### config.mk
export PLATFORM = ihp-sg13g2
export DESIGN_NAME = mio_bus_flat
export DESIGN_NICKNAME = d
export VERILOG_FILES = /design/src/rtl/mio_pkg.sv /design/src/rtl/mio_bus_if.sv /design/src/rtl/mio_counter.sv /design/src/rtl/mio_bus.sv /design/src/flat_wrapper.sv
export SDC_FILE = /design/constraint.sdc
export NUM_CORES = 1
export LEC_CHECK = 0
export ABC_AREA = 1
export BUFFER_PORTS_ARGS = -buffer_cell sg13g2_buf_1
export CORE_ASPECT_RATIO = 1.25
export CORE_MARGIN = 25
export CORE_UTILIZATION = 52
export CTS_CLUSTER_DIAMETER = 50
export DETAILED_ROUTE_END_ITERATION = 8
export PLACE_DENSITY = 0.82
export SETUP_SLACK_MARGIN = 0.05
export SLEW_MARGIN = 40
export SYNTH_ARGS = -nofsm -noshare
export SYNTH_HDL_FRONTEND = slang
export SYNTH_SLANG_ARGS = --single-unit
### constraint.sdc
create_clock -name clk -period 10.7 [get_ports clk]
set_clock_uncertainty 0.1 [all_clocks]
set_input_delay 2.14 -clock clk [delete_from_list [all_inputs] [get_ports clk]]
set_output_delay 2.14 -clock clk [all_outputs]
set_load 0.005 [all_outputs]
### src/rtl/mio_pkg.sv
// mio_pkg: shared constants and helpers for the memory/IO bus stage.
//   - Address map for RAM and the memory-mapped peripherals.
//   - Counter CSR bit positions.
//   - Address decode helper returning a one-of-N target select.
package mio_pkg;

    // RAM occupies any address whose bits [31:12] are zero.
    localparam logic [31:0] RAM_MASK  = 32'hFFFF_F000;
    localparam logic [31:0] DISP_ADDR = 32'hE000_0000;
    localparam logic [31:0] GPIO_ADDR = 32'hF000_0000;
    localparam logic [31:0] CNT_ADDR  = 32'hF000_0004;
    localparam logic [31:0] CSR_ADDR  = 32'hF000_0008;

    localparam int unsigned CSR_EN   = 0;
    localparam int unsigned CSR_AUTO = 1;
    localparam int unsigned CSR_EXP  = 31;

    typedef enum logic [2:0] {
        SelNone,
        SelRam,
        SelDisp,
        SelGpio,
        SelCnt,
        SelCsr
    } sel_e;

    function automatic sel_e decode_addr(input logic [31:0] addr);
        sel_e sel;
        sel = SelNone;
        if ((addr & RAM_MASK) == 32'h0) begin
            sel = SelRam;
        end else if (addr == DISP_ADDR) begin
            sel = SelDisp;
        end else if (addr == GPIO_ADDR) begin
            sel = SelGpio;
        end else if (addr == CNT_ADDR) begin
            sel = SelCnt;
        end else if (addr == CSR_ADDR) begin
            sel = SelCsr;
        end
        return sel;
    endfunction

endpackage

### src/rtl/mio_bus_if.sv
// mio_bus_if: core-side data bus between the RISC-V core and the MIO stage.
//   MemRW     - store strobe from the core
//   addr_bus  - data address from the core
//   cpu_wdata - store data from the core
//   cpu_rdata - load data back to the core (combinational)
//   MIO_ready - always 1, the stage never inserts wait states
interface mio_bus_if;
    logic        MemRW;
    logic [31:0] addr_bus;
    logic [31:0] cpu_wdata;
    logic [31:0] cpu_rdata;
    logic        MIO_ready;

    modport master (
        output MemRW,
        output addr_bus,
        output cpu_wdata,
        input  cpu_rdata,
        input  MIO_ready
    );

    modport slave (
        input  MemRW,
        input  addr_bus,
        input  cpu_wdata,
        output cpu_rdata,
        output MIO_ready
    );
endinterface

### src/rtl/mio_counter.sv
// mio_counter: programmable 32-bit down-counter with optional auto-reload.
//   clk, rst      - clock and asynchronous active-high reset
//   load_i        - write strobe for the count/reload register
//   load_val_i    - value loaded into both count and reload
//   csr_we_i      - write strobe for the control/status register
//   csr_wdata_i   - CSR write data (en, auto, write-1-to-clear expired)
//   count_o       - current count
//   en_o, auto_o  - control bits
//   expired_o     - sticky expiry flag
module mio_counter
    import mio_pkg::*;
(
    input  logic        clk,
    input  logic        rst,
    input  logic        load_i,
    input  logic [31:0] load_val_i,
    input  logic        csr_we_i,
    input  logic [31:0] csr_wdata_i,
    output logic [31:0] count_o,
    output logic        en_o,
    output logic        auto_o,
    output logic        expired_o
);

    logic [31:0] count_q, count_d;
    logic [31:0] reload_q, reload_d;
    logic        en_q, en_d;
    logic        auto_q, auto_d;
    logic        expired_q, expired_d;

    // Only the control bits of the CSR write data are architected.
    logic unused_csr_bits;
    assign unused_csr_bits = ^csr_wdata_i[30:2];

    always_comb begin
        count_d   = count_q;
        reload_d  = reload_q;
        en_d      = en_q;
        auto_d    = auto_q;
        expired_d = expired_q;

        if (csr_we_i) begin
            en_d   = csr_wdata_i[CSR_EN];
            auto_d = csr_wdata_i[CSR_AUTO];
            if (csr_wdata_i[CSR_EXP]) begin
                expired_d = 1'b0;
            end
        end

        // Expiry is evaluated after the CSR clear so that a simultaneous set wins.
        if (load_i) begin
            count_d  = load_val_i;
            reload_d = load_val_i;
        end else if (en_q) begin
            if (count_q != 32'h0) begin
                count_d = count_q - 32'h1;
            end else begin
                expired_d = 1'b1;
                if (auto_q) begin
                    count_d = reload_q;
                end
            end
        end
    end

    always_ff @(posedge clk or posedge rst) begin
        if (rst) begin
            count_q   <= 32'h0;
            reload_q  <= 32'h0;
            en_q      <= 1'b0;
            auto_q    <= 1'b0;
            expired_q <= 1'b0;
        end else begin
            count_q   <= count_d;
            reload_q  <= reload_d;
            en_q      <= en_d;
            auto_q    <= auto_d;
            expired_q <= expired_d;
        end
    end

    assign count_o   = count_q;
    assign en_o      = en_q;
    assign auto_o    = auto_q;
    assign expired_o = expired_q;

endmodule

### src/rtl/mio_bus.sv
// mio_bus: memory/IO stage behind the single-cycle core. Decodes the core data
// address onto block RAM, LED/switch GPIO, a 7-segment display register and a
// programmable down-counter, and returns load data in the same cycle.
//   clk, rst    - clock and asynchronous active-high reset
//   bus         - core-side bus (slave side)
//   ram_*       - block RAM port, asynchronous read
//   switches    - raw board switches, synchronised internally
//   led         - GPIO output register
//   disp_num    - display register
//   counter_irq - sticky counter expiry flag
module mio_bus
    import mio_pkg::*;
#(
    parameter int unsigned RAM_AW = 10,
    parameter int unsigned IO_W   = 16
) (
    input  logic              clk,
    input  logic              rst,
    mio_bus_if.slave          bus,
    output logic              ram_we,
    output logic [RAM_AW-1:0] ram_addr,
    output logic [31:0]       ram_wdata,
    input  logic [31:0]       ram_rdata,
    input  logic [IO_W-1:0]   switches,
    output logic [IO_W-1:0]   led,
    output logic [31:0]       disp_num,
    output logic              counter_irq
);

    sel_e sel;
    logic store_gpio, store_disp, store_cnt, store_csr;

    logic [IO_W-1:0] led_q, led_d;
    logic [31:0]     disp_q, disp_d;
    logic [IO_W-1:0] sw_meta_q, sw_sync_q;

    logic [31:0] cnt_count;
    logic        cnt_en, cnt_auto, cnt_expired;
    logic [31:0] rdata;

    assign sel        = decode_addr(bus.addr_bus);
    assign ram_we     = bus.MemRW & (sel == SelRam);
    assign store_gpio = bus.MemRW & (sel == SelGpio);
    assign store_disp = bus.MemRW & (sel == SelDisp);
    assign store_cnt  = bus.MemRW & (sel == SelCnt);
    assign store_csr  = bus.MemRW & (sel == SelCsr);

    assign ram_addr  = bus.addr_bus[RAM_AW+1:2];
    assign ram_wdata = bus.cpu_wdata;

    always_comb begin
        led_d  = led_q;
        disp_d = disp_q;
        if (store_gpio) begin
            led_d = bus.cpu_wdata[IO_W-1:0];
        end
        if (store_disp) begin
            disp_d = bus.cpu_wdata;
        end
    end

    always_ff @(posedge clk or posedge rst) begin
        if (rst) begin
            led_q     <= '0;
            disp_q    <= 32'h0;
            sw_meta_q <= '0;
            sw_sync_q <= '0;
        end else begin
            led_q     <= led_d;
            disp_q    <= disp_d;
            sw_meta_q <= switches;
            sw_sync_q <= sw_meta_q;
        end
    end

    mio_counter u_counter (
        .clk         (clk),
        .rst         (rst),
        .load_i      (store_cnt),
        .load_val_i  (bus.cpu_wdata),
        .csr_we_i    (store_csr),
        .csr_wdata_i (bus.cpu_wdata),
        .count_o     (cnt_count),
        .en_o        (cnt_en),
        .auto_o      (cnt_auto),
        .expired_o   (cnt_expired)
    );

    // Read mux has no side effects: the core presents an address every cycle.
    always_comb begin
        rdata = 32'h0;
        unique case (sel)
            SelRam:  rdata = ram_rdata;
            SelDisp: rdata = disp_q;
            SelGpio: rdata = 32'(sw_sync_q);
            SelCnt:  rdata = cnt_count;
            SelCsr: begin
                rdata[CSR_EN]   = cnt_en;
                rdata[CSR_AUTO] = cnt_auto;
                rdata[CSR_EXP]  = cnt_expired;
            end
            default: rdata = 32'h0;
        endcase
    end

    assign bus.cpu_rdata = rdata;
    assign bus.MIO_ready = 1'b1;
    assign led           = led_q;
    assign disp_num      = disp_q;
    assign counter_irq   = cnt_expired;

endmodule

### src/flat_wrapper.sv
// flat-port wrapper written by rule: the top's interface ports become plain ports
module mio_bus_flat import mio_pkg::*;
#(
    parameter int unsigned RAM_AW = 10,
    parameter int unsigned IO_W   = 16
)
  (clk, rst, ram_we, ram_addr, ram_wdata, ram_rdata, switches, led, disp_num, counter_irq, bus_MemRW, bus_addr_bus, bus_cpu_wdata, bus_cpu_rdata, bus_MIO_ready);
  mio_bus_if bus_i ();
  input  logic clk;
  input  logic rst;
  output logic ram_we;
  output logic [RAM_AW-1:0] ram_addr;
  output logic [31:0] ram_wdata;
  input  logic [31:0] ram_rdata;
  input  logic [IO_W-1:0] switches;
  output logic [IO_W-1:0] led;
  output logic [31:0] disp_num;
  output logic counter_irq;
  input wire logic [$bits(bus_i.MemRW)-1:0] bus_MemRW;
  input wire logic [$bits(bus_i.addr_bus)-1:0] bus_addr_bus;
  input wire logic [$bits(bus_i.cpu_wdata)-1:0] bus_cpu_wdata;
  output wire logic [$bits(bus_i.cpu_rdata)-1:0] bus_cpu_rdata;
  output wire logic [$bits(bus_i.MIO_ready)-1:0] bus_MIO_ready;
  assign bus_i.MemRW = bus_MemRW;
  assign bus_i.addr_bus = bus_addr_bus;
  assign bus_i.cpu_wdata = bus_cpu_wdata;
  assign bus_cpu_rdata = bus_i.cpu_rdata;
  assign bus_MIO_ready = bus_i.MIO_ready;
  mio_bus #(.RAM_AW(RAM_AW), .IO_W(IO_W)) u_core (.clk(clk), .rst(rst), .bus(bus_i), .ram_we(ram_we), .ram_addr(ram_addr), .ram_wdata(ram_wdata), .ram_rdata(ram_rdata), .switches(switches), .led(led), .disp_num(disp_num), .counter_irq(counter_irq));
endmodule
# Word-level counts from Yosys, hierarchy flattened
# Index checks and enable logic that the tools add are counted.
# op_classes
addsub,1
n_eq_ne,9
mux,17
bitwise,5
n_reduce_logical,5
# ops
op,count
equality test 32 bit (second input constant),4
two-way mux 32 bit,4
one-hot mux 29 bit (4 select lines),1
zero test 32 bit,1
nonzero test 32 bit,1
subtractor 32 x 1 -> 32 bit (second input constant),1
two-way mux 3 bit,5
one-hot mux 2 bit (5 select lines),1
equality test 3 x 2 -> 1 bit (second input constant),2
equality test 3 bit (second input constant),2
AND 1 bit,5
two-way mux 1 bit,5
one-hot mux 1 bit (4 select lines),1
equality test 3 x 1 -> 1 bit (second input constant),1
nonzero test 3 bit,1
AND reduction 2 bit,1
nonzero test 2 bit,1
# totals
ff_bits,147

# Logic depth before layout (Yosys ltp)
# Gate-level depths: netlist of the first run.
# depth
ltp_word,12
mapped_depth,18

# Cells and area by module
# Synthesis of the first run repeated with hierarchy kept, for this count alone.
# unflattened
cells_unflattened,939
hier_area_um2,13590.5
# by_module_without_submodules
module,instances,cells_per_inst,area_per_inst_um2,seq_area_each_um2
mio_bus,1,474,7079.0,3919.1
mio_counter,1,465,6511.5,3282.2

# Least setup slack after synthesis of the first run
# OpenSTA, ideal clock, no wires.
# synth_path
path_type,input-to-output
startpoint,input bus_addr_bus[14]
endpoint,output bus_cpu_rdata[10]
t_arrival_ps,3323
t_required_ps,8460
setup_slack_ps,5137
stages,12
n_path_buf,2
cell_sequence,or4_1 nor4_1 nand3_1 nor2_1 inv_1 nor2_1 nand2_1 buf_1 inv_1 buf_1 nand2_1 nand3_1
# synth_via
elab_chain_len,8
word_cells_on_any_way,15
cone_classes,eq/ne (8); mux (6); reduce/logical (1)
# synth_lines
element,line_no,rtl
"start, declared",flat_wrapper.sv:20,input wire logic [$bits(bus_i.addr_bus)-1:0] bus_addr_bus;
equality test 32 bit,mio_pkg.sv:38,end else if (addr == CSR_ADDR) begin
two-way mux 3 bit,mio_pkg.sv:38,
two-way mux 3 bit,mio_pkg.sv:36,end else if (addr == CNT_ADDR) begin
two-way mux 3 bit,mio_pkg.sv:34,end else if (addr == GPIO_ADDR) begin
two-way mux 3 bit,mio_pkg.sv:32,end else if (addr == DISP_ADDR) begin
two-way mux 3 bit (*),mio_pkg.sv:30,if ((addr & RAM_MASK) == 32'h0) begin
"equality test 3 bit, or another cell as far along",mio_bus.sv:92,unique case (sel)
one-hot mux 29 bit (4 select lines) (*),mio_bus.sv:92,
"end, declared",flat_wrapper.sv:22,output wire logic [$bits(bus_i.cpu_rdata)-1:0] bus_cpu_rdata;
# Mark *: on every way between the ends. The rest lies on a longest branch, timed or not.

# Final worst setup path of the first run
# layout_path
startpoint,input bus_addr_bus[14]
endpoint,output bus_cpu_rdata[17]
# The elaborated chain is that of the path after synthesis.

==> metrics.cfg, run 1 <==
[outcome]
outcome=finished with violations
failed_checks=fanout limit

[cts]
clockBufferDepth=3
cts_buffers=49
clkSlewWorstSetupHoldPaths_ps=20
clkSinkCount=147
insertion_delay_ps=370
hold_buffers=0
cts_tree=done
htreeDepth=5
cts_resized=0
cts_setup_buffers=0
cts-root-buf=buf_8

[yosys]
syn_area_mm2=0.0129
syn-instance-count=830
syn_nets=945
synthTopCellsByArea=dfrbpq_1 56%, nand2_1 10%, o21ai_1 6.2%
yosysMostFrequentCell=nand2_1
yosysTopAreaCellShare=0.557
ys_types=30
netlist.top_cell.by_area=dfrbpq_1
ys_ff_latch=147
synth_seq_area_share=0.557
synthFlopType=dfrbpq_1
yosys_warnings=1
yosys-top-cells-count=185 x nand2_1, 147 x dfrbpq_1, 99 x inv_1, 89 x o21ai_1, 74 x buf_1
synth_area_per_cell_um2=15.6

[global_route]
grt_overflow_total=0
grt_usage=0.0970
use_metal4=0.00113
grtUsagemetal3=0.148
grt_pass1_wl_mm=47.6
grt.busiest_layer=Metal2
grt_pass1_vias=6631
antenna_found_initial=0
metal2_usage=0.250
grt_max_degree=17

[timing]
max_slew_margin=0.787
hold_viol=0
max_freq_ghz=0.160
drv_fanout=1
finalSetupViolCount=0
setup_tns_ps=0
rsz0062_at_grt=no
maxSlewViolCount=0
min_period_over_period=0.583
period_minus_slack_ps=6230
setup_slack_ps=4470
worst_pin_slew_ps=535

[worst_setup_path]
cp.required_ps=8460
critPathMaxFanout=8
start_kind=input port
path_cells=buf_1 -> or4_1 -> nor4_1 -> nand3_1 -> nor2_1 -> inv_1 -> nor3_1 -> buf_1 -> buf_1 -> a22oi_1 -> o21ai_1 -> buf_1
critPathSlowestCell=nor3_1
worstSetupPathType=input port to output pin
arrival_ps=3990
cpPeakStageDelay_ps=360
path_common_cell=buf_1
worstSetupEndpointType=output pin

[power_and_ir_drop]
p_leak_nw=624
swShare=0.151
p_seq_frac=0.522
clock_power_share=0.458
irDropWorstVdd_v=0.00225
power_switching_uw=211
power_frac_comb=0.020
p_per_area_mw_per_mm2=86.9
p_int_mw=1.18

[die]
tap_cells=0
die_h_um=226
rows=46
ios=240
initial_core_util=0.531
coreArea_mm2=0.0244
dieArea_mm2=0.0432
die_width_um=191

[detailed_routing]
vias_per_cell=5.73
remaining_drc_errors=0
dr_total_vias=6401
firstDrtPassIters=4
drtIter0Drc=362
wl_per_cell_um=27.8
wirelength_mm=31.0
antenna_left=0

[cells_and_area]
final_layout_size_suffix_gt1_frac=0.0528
syn_to_final_growth_pct=24.2
diodes=0
layout.nets=1221
post-route-util=0.659

[min_path]
hold_path_class=flop to flop

[placement]
place_ws_ps=4450
dpl.hpwl_mm=24.9
portBuffers=238
place.gp.congestion=0.575

[job]
cap_violations=0

==> layout make-up <==
cell class	instances	area (um2)
clock buffer	49	1500
clock inverter	13	70.8
fill	1217	8310
inverter	99	539
multi-input combinational	503	4530
sequential	147	7200
tie	1	7.26
timing repair buffer	305	2210
==> stage by stage <==
| step | instances | instance area [um2] | hold slack, ps | power [mW] |
|---|---|---|---|---|
| 3_5_place_dp | 1055 | 14500 | 84.5 | 0.762 |
| 3_3_place_gp | 1055 | 14500 | 84.0 | 0.762 |
| 2_1_floorplan | 830 | 12900 | 83.6 | 0.749 |
| 6_report | 1117 | 16100 | 91.6 | 1.40 |
| 4_1_cts | 1117 | 16100 | 92.7 | 1.40 |
| 5_1_grt | 1117 | 16100 | 92.7 | 1.43 |
==> layer usage <==
layer	up-vias	routed length [um]
Metal4	0	906
Metal2	2895	16600
Metal5	-	0
Metal3	138	13500
Metal1	3368	-
==> layout by cell type, fill, tap and decap left out, drive strengths merged <==
cell      n
a21oi    15
a22oi    44
and2      2
and3      1
buf     354
dfrbpq  147
inv     112
mux2     15
nand2   187
nand2b    4
nand3    71
nand3b    1
nand4     6
nor2     30
nor2b     3
nor3     14
nor4      6
o21ai    89
or2       3
or4       1
tiehi     1
xnor2     6
xor2      5
==> power groups by stage <==
stage          Combinational [mW]  Sequential [mW]  Clock [mW]
6_report                   0.0285            0.728       0.639
5_1_grt                    0.0321            0.728       0.672
4_1_cts                    0.0290            0.728       0.642
3_5_place_dp               0.0288            0.734           0
3_3_place_gp               0.0283            0.733           0
2_1_floorplan              0.0111            0.738           0
==> worst paths after layout <==
kind,endpoint,startpoint,slack [ps],cells past startpoint
worst max-delay path,bus_cpu_rdata[17],bus_addr_bus[14],4470,12
worst min-delay path,u_core.sw_sync_q[13]$_DFF_PP0_,u_core.sw_meta_q[13]$_DFF_PP0_,90,0
worst max register to register,u_core.u_counter.count_o[5]$_DFFE_PP0P_,u_core.u_counter.count_o[0]$_DFFE_PP0P_,7060,18
worst min register to register,u_core.sw_sync_q[13]$_DFF_PP0_,u_core.sw_meta_q[13]$_DFF_PP0_,90,0
max in group asynchronous,u_core.u_counter.count_o[2]$_DFFE_PP0P_,rst,7500,6
min in group asynchronous,u_core.sw_sync_q[13]$_DFF_PP0_,rst,2160,3
==> logic make-up (layout without fill, tap and decap cells) <==
group                  count (synthesis)  after routing  synth area share
AO/OA/AOI/OAI                        148            148             0.110
AND/OR/NAND/NOR                      329            329             0.207
multiplexers                          15             15            0.0211
other                                  1              1          0.000561
buffers and inverters                179            466            0.0923
XOR/XNOR                              11             11            0.0124
flip-flops                           147            147             0.557
==> registers in the layout, summed over array words and instances (netlist names), 16 cells and up <==
name                       cells
u_core.led                    16
u_core.sw_meta_q              16
u_core.u_counter.reload_q     32
u_core.disp_num               32
u_core.u_counter.count_o      32
u_core.sw_sync_q              16
==> worst max-delay path, delay by kind of cell <==
family          cells  cell delay [ps]
compound gates      2              170
buf+inv             5              760
simple gates        5              930
(Power assumes the default switching activity.)
==> inputs of run 2 (changes only) <==
--- a/config.mk
+++ b/config.mk
@@ -5,14 +5,14 @@
 export SDC_FILE = /design/constraint.sdc
 export NUM_CORES = 1
 export LEC_CHECK = 0
-export ABC_AREA = 1
+export ABC_AREA = 0
 export BUFFER_PORTS_ARGS = -buffer_cell sg13g2_buf_1
 export CORE_ASPECT_RATIO = 1.25
 export CORE_MARGIN = 25
-export CORE_UTILIZATION = 52
+export CORE_UTILIZATION = 48
 export CTS_CLUSTER_DIAMETER = 50
 export DETAILED_ROUTE_END_ITERATION = 8
-export PLACE_DENSITY = 0.82
+export PLACE_DENSITY = 0.78
 export SETUP_SLACK_MARGIN = 0.05
 export SLEW_MARGIN = 40
 export SYNTH_ARGS = -nofsm -noshare
==> constraint.sdc (replaced) <==
create_clock -name clk -period 5.5 [get_ports clk]
set_clock_uncertainty 0.1 [all_clocks]
set_input_delay 1.1 -clock clk [delete_from_list [all_inputs] [get_ports clk]]
set_output_delay 1.1 -clock clk [all_outputs]
set_load 0.005 [all_outputs]
==> metrics.cfg, run 2 <==
[cts]
cts-root-buf=buf_8
clkSlewWorstSetupHoldPaths_ps=30  ; about the same
cts_resized=0  ; unchanged
insertion_delay_ps=370  ; about the same
clkSinkCount=147  ; unchanged
htreeDepth=5  ; unchanged
cts_tree=done
clockBufferDepth=3  ; unchanged
hold_buffers=0  ; unchanged
cts_setup_buffers=0  ; unchanged
cts_buffers=49  ; unchanged

[timing]
hold_viol=0  ; unchanged
setup_slack_ps=1190  ; -3270 ps
max_freq_ghz=0.232
whs_ps=88.3  ; -3.27 ps
drv_fanout=1  ; unchanged
rsz0062_at_grt=no
maxSlewViolCount=0  ; unchanged
finalSetupViolCount=0  ; unchanged
period_minus_slack_ps=4310
max_slew_margin=0.650  ; -0.136
worst_pin_slew_ps=876  ; +342 ps
setup_tns_ps=0  ; unchanged
min_period_over_period=0.783

[worst_setup_path]
path_common_cell=buf_1
rr_worst_depth=7  ; -11
reg2reg_to=u_core.u_counter.count_o[4]$_DFFE_PP0P_
critPathSlowestCell=nor4_2
path_cells=buf_1 -> or4_1 -> nor3_1 -> nand4_1 -> nor4_2 -> buf_1 -> buf_1 -> a22oi_1 -> o21ai_1 -> buf_1
r2r_setup_slack_ps=3320  ; -3740 ps
timing.rr.start=u_core.u_counter.count_o[0]$_DFFE_PP0P_
worstSetupEndpointType=output pin
cpPeakStageDelay_ps=470  ; +110 ps
start_kind=input port
worstSetupPathType=input port to output pin
cp.required_ps=4300  ; -4160 ps
worstPathBufferInverterCount=4  ; -1
arrival_ps=3110  ; -880 ps
critPathMaxFanout=8  ; unchanged
cp_top_family=simple AND/OR/NAND/NOR gates

[job]
cap_violations=0  ; unchanged

[global_route]
grt_pass1_vias=6543  ; -1.3%
grt_usage=0.0897  ; -0.00726
grtUsagemetal3=0.133  ; -0.0141
grt_pass1_wl_mm=48.5  ; +2.1%
antenna_found_initial=0  ; unchanged
grt.busiest_layer=Metal2
use_metal4=0  ; -0.00113
grt_max_degree=17  ; unchanged
grt_overflow_total=0  ; unchanged
metal2_usage=0.235  ; -0.0154

[min_path]
hold_path_class=flop to flop
min_to=u_core.sw_sync_q[2]$_DFF_PP0_
min-delay-start=u_core.sw_meta_q[2]$_DFF_PP0_
hold_path_depth=0  ; unchanged

[outcome]
failed_checks=fanout limit
outcome=finished with violations

[cells_and_area]
diodes=0  ; unchanged
fillers=1460  ; +20%
final_cell_area_mm2=0.0166  ; +3.4%
final-seq-area_mm2=0.00720  ; unchanged
final_common_cell=buf_1
layout.nets=1155  ; -5.4%
multi_input_area_mm2=0.00523  ; +16%
final_cell_mix=313 x buf_1, 147 x dfrbpq_1, 77 x nand2_1
syn_to_final_growth_pct=21.3
final_layout_size_suffix_gt1_frac=0.0618  ; +0.00903

[placement]
placed_area_mm2=0.0150  ; +3.8%
portBuffers=238  ; unchanged
place.gp.congestion=0.549  ; -4.6%
dpl.hpwl_mm=26.7  ; +7.3%
place_ws_ps=1190  ; -3270 ps

[die]
tap_cells=0  ; unchanged
ios=240  ; unchanged
die_width_um=201  ; +5.2%
rows=49  ; +6.5%
coreArea_mm2=0.0278  ; +14%
dieArea_mm2=0.0480  ; +11%
initial_core_util=0.492  ; -0.0386
die_h_um=239  ; +5.5%

[yosys]
syn_nets=891  ; -5.7%
yosysTopAreaCellShare=0.526  ; -0.0309
netlist.top_cell.by_area=dfrbpq_1
ys_ff_latch=147  ; unchanged
yosys.area_share.simple=0.167  ; -0.0402
synth_compound_area_frac=0.111  ; +0.000666
synthFlopType=dfrbpq_1
synth_comb_area_leader=simple AND/OR/NAND/NOR gates
syn-instance-count=776  ; -6.5%
synth_area_per_cell_um2=17.6  ; +13%
yosys_warnings=1  ; unchanged
synthXorXnorAreaFrac=0.00848  ; -0.00387
synthMuxAreaShare=0.0968  ; +0.0757
synthTopCellsByArea=dfrbpq_1 53%, mux2_1 9.7%, o21ai_1 4.2%
ys_types=34  ; +13%
yosysMostFrequentCell=dfrbpq_1
synth_seq_area_share=0.526  ; -0.0309
yosys-top-cells-count=147 x dfrbpq_1, 77 x nand2_1, 73 x mux2_1, 71 x buf_1, 63 x o21ai_1
syn_area_mm2=0.0137  ; +5.9%

[power_and_ir_drop]
p_per_area_mw_per_mm2=163  ; +88%
irDropWorstVdd_v=0.00193  ; -15%
power_mw=2.72  ; +95%
p_leak_nw=803  ; +29%

[detailed_routing]
drtIter0Drc=424  ; +17%
firstDrtPassIters=5  ; +1
remaining_drc_errors=0  ; unchanged
wl_metal4_um=921  ; +1.7%
antenna_left=0  ; unchanged
vias_per_cell=6.11  ; +6.6%
wirelength_mm=32.6  ; +5.1%
dr_total_vias=6419  ; +0.28%
wl_metal3_mm=13.5  ; -0.16%
wl_per_cell_um=31.1  ; +12%
wl_metal2_mm=18.2  ; +9.5%

-- run 2: cell count changes after synthesis, moves of 9 or more --
cell / change
o21ai_1: -26
buf_2: +12
a21o_1: +18
inv_1: -42
nor4_2: +9
buf_4: +10
nand2_1: -108
nand3_1: -35
nand4_1: +13
mux2_1: +58
nor4_1: +10
-- run 2: how the worst max path moves through the flow --
stage	start	endpoint	slack (ps)	cells past startpoint
after floorplan	rst	u_core.disp_num[0]$_DFFE_PP0P_	1590	1
after global placement	bus_addr_bus[0]	bus_cpu_rdata[8]	1240	10
after detailed placement	bus_addr_bus[0]	bus_cpu_rdata[8]	1190	10
after CTS	bus_addr_bus[0]	bus_cpu_rdata[8]	1180	10
after global routing	bus_addr_bus[10]	bus_cpu_rdata[21]	970	10
final	bus_addr_bus[0]	bus_cpu_rdata[21]	1190	10
-- run 2: layout make-up --
class	instances	share of cell area
sequential	147	0.434
timing repair buffer	314	0.137
inverter	57	0.0187
multi-input combinational	470	0.315
tie	1	0.000437
clock buffer	49	0.0906
clock inverter	13	0.00426
-- run 2: metrics by stage --
stage	utilization	std cells
detailed placement	0.540	989
global route	0.597	1051
CTS	0.597	1051
floorplan	-	776
finish	0.597	1051
global placement	0.540	989
-- run 2: power by group --
part | switching [mW] | internal (mW)
logic | 0.0407 | 0.0257
registers | 0.00138 | 1.41
clock network | 0.369 | 0.868
total | 0.411 | 2.30
-- run 2: per-layer routing --
metal,vias to the layer above,share of wire
Metal5,-,0.00089
Metal4,4,0.028
Metal2,2933,0.56
Metal3,159,0.41
Metal1,3323,-
-- run 2: cell families after synthesis --
| group | Yosys count |
|---|---|
| xor gates and xnor gates | 8 |
| muxes | 73 |
| DFF | 147 |
| buffers and inverters | 158 |
| AOI/OAI and AO/OA | 150 |
| and+or+nand+nor | 239 |
| other | 1 |
-- run 2: worst register-to-register path, delay by kind of cell (launching register included) --
family	cells	stage delay, ps
AOI/OAI and AO/OA	2	240
DFF	1	230
buffers and inverters	1	230
and+or+nand+nor	4	1250
==> inputs of run 3 (changes only) <==
--- a/config.mk
+++ b/config.mk
@@ -9,10 +9,10 @@
 export BUFFER_PORTS_ARGS = -buffer_cell sg13g2_buf_1
 export CORE_ASPECT_RATIO = 1.25
 export CORE_MARGIN = 25
-export CORE_UTILIZATION = 48
+export CORE_UTILIZATION = 52
 export CTS_CLUSTER_DIAMETER = 50
 export DETAILED_ROUTE_END_ITERATION = 8
-export PLACE_DENSITY = 0.78
+export PLACE_DENSITY = 0.81
 export SETUP_SLACK_MARGIN = 0.05
 export SLEW_MARGIN = 40
 export SYNTH_ARGS = -nofsm -noshare
==> constraint.sdc (replaced) <==
create_clock -name clk -period 4.4 [get_ports clk]
set_clock_uncertainty 0.1 [all_clocks]
set_input_delay 0.88 -clock clk [delete_from_list [all_inputs] [get_ports clk]]
set_output_delay 0.88 -clock clk [all_outputs]
set_load 0.005 [all_outputs]
==> metrics.cfg, run 3 (same netlist as run 2, synthesis figures left out) <==
[cells_and_area]
syn_to_final_growth_pct=21.5
final_layout_size_suffix_gt1_frac=0.0665  ; +0.00463
instances_no_fill=1053  ; +0.19%
layout.nets=1157  ; +0.17%
multi_input_area_mm2=0.00523  ; unchanged
final_cell_mix=310 x buf_1, 147 x dfrbpq_1, 77 x nand2_1
final_common_cell=buf_1
fillers=1244  ; -15%
diodes=0  ; unchanged
final-seq-area_mm2=0.00720  ; unchanged
post-route-util=0.648  ; +0.0511

[detailed_routing]
remaining_drc_errors=0  ; unchanged
wl_metal3_mm=13.8  ; +2.6%
wl_metal4_mm=1.43  ; +55%
antenna_left=0  ; unchanged
dr_total_vias=6634  ; +3.3%
wirelength_mm=33.7  ; +3.4%
wl_metal2_mm=18.5  ; +1.5%
drtIter0Drc=383  ; -9.7%
maxUsedRoutingLayer=Metal5
firstDrtPassIters=5  ; unchanged
vias_per_cell=6.30  ; +3.2%
wl_per_cell_um=32.0  ; +3.2%

[worst_setup_path]
start_kind=input port
arrival_ps=2800  ; -310 ps
cp.required_ps=3420  ; -880 ps
worstSetupPathType=input port to output pin
worstSetupEndpointType=output pin
critPathMaxFanout=8  ; unchanged

[cts]
clkSinkCount=147  ; unchanged
insertion_delay_ps=370  ; about the same
cts_buffers=49  ; unchanged
cts_tree=done
cts_setup_buffers=0  ; unchanged
hold_buffers=0  ; unchanged
clockBufferDepth=3  ; unchanged
clkSlewWorstSetupHoldPaths_ps=30  ; about the same
cts-root-buf=buf_8
cts_resized=0  ; unchanged
htreeDepth=5  ; unchanged

[die]
ios=240  ; unchanged
dieArea_mm2=0.0451  ; -6.0%
tap_cells=0  ; unchanged
initial_core_util=0.533  ; +0.0414
coreArea_mm2=0.0257  ; -7.8%
die_h_um=231  ; -3.1%
die_width_um=195  ; -2.9%
rows=47  ; -4.1%

[timing]
max_slew_margin=0.645  ; -0.00513
finalSetupViolCount=0  ; unchanged
maxSlewViolCount=0  ; unchanged
period_minus_slack_ps=3780
min_period_over_period=0.859
drv_fanout=1  ; unchanged
worst_pin_slew_ps=889  ; +12.9 ps
max_freq_ghz=0.265
rsz0062_at_grt=no
hold_viol=0  ; unchanged
setup_tns_ps=0  ; unchanged

[power_and_ir_drop]
p_per_area_mw_per_mm2=204  ; +25%
power_frac_comb=0.025  ; about the same
power_mw=3.40  ; +25%
irDropWorstVdd_v=0.00235  ; +22%
p_seq_frac=0.519  ; about the same
p_leak_nw=681  ; -15%
clock_power_share=0.457  ; about the same
power_switching_uw=521  ; +27%
swShare=0.153  ; +0.00177
p_int_mw=2.88  ; +25%

[placement]
portBuffers=238  ; unchanged
place.gp.congestion=0.572  ; +4.2%
dpl.hpwl_mm=26.9  ; +0.68%
dp.cells=991  ; +0.20%

[global_route]
grt_overflow_total=0  ; unchanged
antenna_found_initial=0  ; unchanged
grt_usage=0.0982  ; +0.00850
grt_pass1_wl_mm=51.0  ; +5.0%
grt_max_degree=17  ; unchanged
grt_pass1_vias=6651  ; +1.7%

[outcome]
outcome=finished with violations
failed_checks=fanout limit

[job]
cap_violations=0  ; unchanged

[min_path]
hold_path_class=flop to flop

[run 3: critical path, stage by stage]
cell	delay (ps)
buf_1	60
or4_1	210
nor3_1	110
nand4_1	430
nor4_2	470
buf_2	240
buf_2	170
nand2_1	90
nand2_1	50
buf_1	80
[run 3: path summary, 6_finish.rpt]
| path | from | endpoint | slack [ps] | depth (start not counted) |
|---|---|---|---|---|
| worst max-delay path | bus_addr_bus[0] | bus_cpu_rdata[10] | 620 | 10 |
| worst min-delay path | u_core.sw_meta_q[0]$_DFF_PP0_ | u_core.sw_sync_q[0]$_DFF_PP0_ | 90 | 0 |
| worst max register to register | u_core.u_counter.count_o[0]$_DFFE_PP0P_ | u_core.u_counter.count_o[16]$_DFFE_PP0P_ | 2310 | 7 |
| worst min register to register | u_core.sw_meta_q[0]$_DFF_PP0_ | u_core.sw_sync_q[0]$_DFF_PP0_ | 90 | 0 |
| max in group asynchronous | rst | u_core.u_counter.reload_q[13]$_DFFE_PP0P_ | 2500 | 6 |
| min in group asynchronous | rst | u_core.sw_meta_q[3]$_DFF_PP0_ | 760 | 2 |
[run 3: through the flow]
stage	instance area [um2]	worst slack, ps	hold slack, ps
2_1_floorplan	13700	706	83.6
3_3_place_gp	15100	725	83.8
3_5_place_dp	15100	640	84.2
4_1_cts	16600	632	84.3
5_1_grt	16600	442	87.6
6_report	16600	621	86.7
[run 3: area by class of cell]
cell class | instances | area share
tie | 1 | 0.000436
clock buffer | 49 | 0.0904
inverter | 57 | 0.0187
timing repair buffer | 316 | 0.139
clock inverter | 13 | 0.00425
sequential | 147 | 0.433
multi-input combinational | 470 | 0.315
[run 3: power by group through the flow]
stage	Sequential [mW]	Clock, mW	Combinational [mW]
final	1.76	1.55	0.0840
after global routing	1.76	1.62	0.0933
after CTS	1.76	1.56	0.0846
after detailed placement	1.78	0	0.0840
after global placement	1.78	0	0.0818
after floorplan	1.79	0	0.0371
[run 3: routing by layer]
| layer | global-route usage | vias to the layer above |
|---|---|---|
| Metal5 | 0 | - |
| Metal4 | 0.00125 | 2 |
| Metal3 | 0.142 | 211 |
| Metal2 | 0.264 | 3089 |
| Metal1 | - | 3332 |
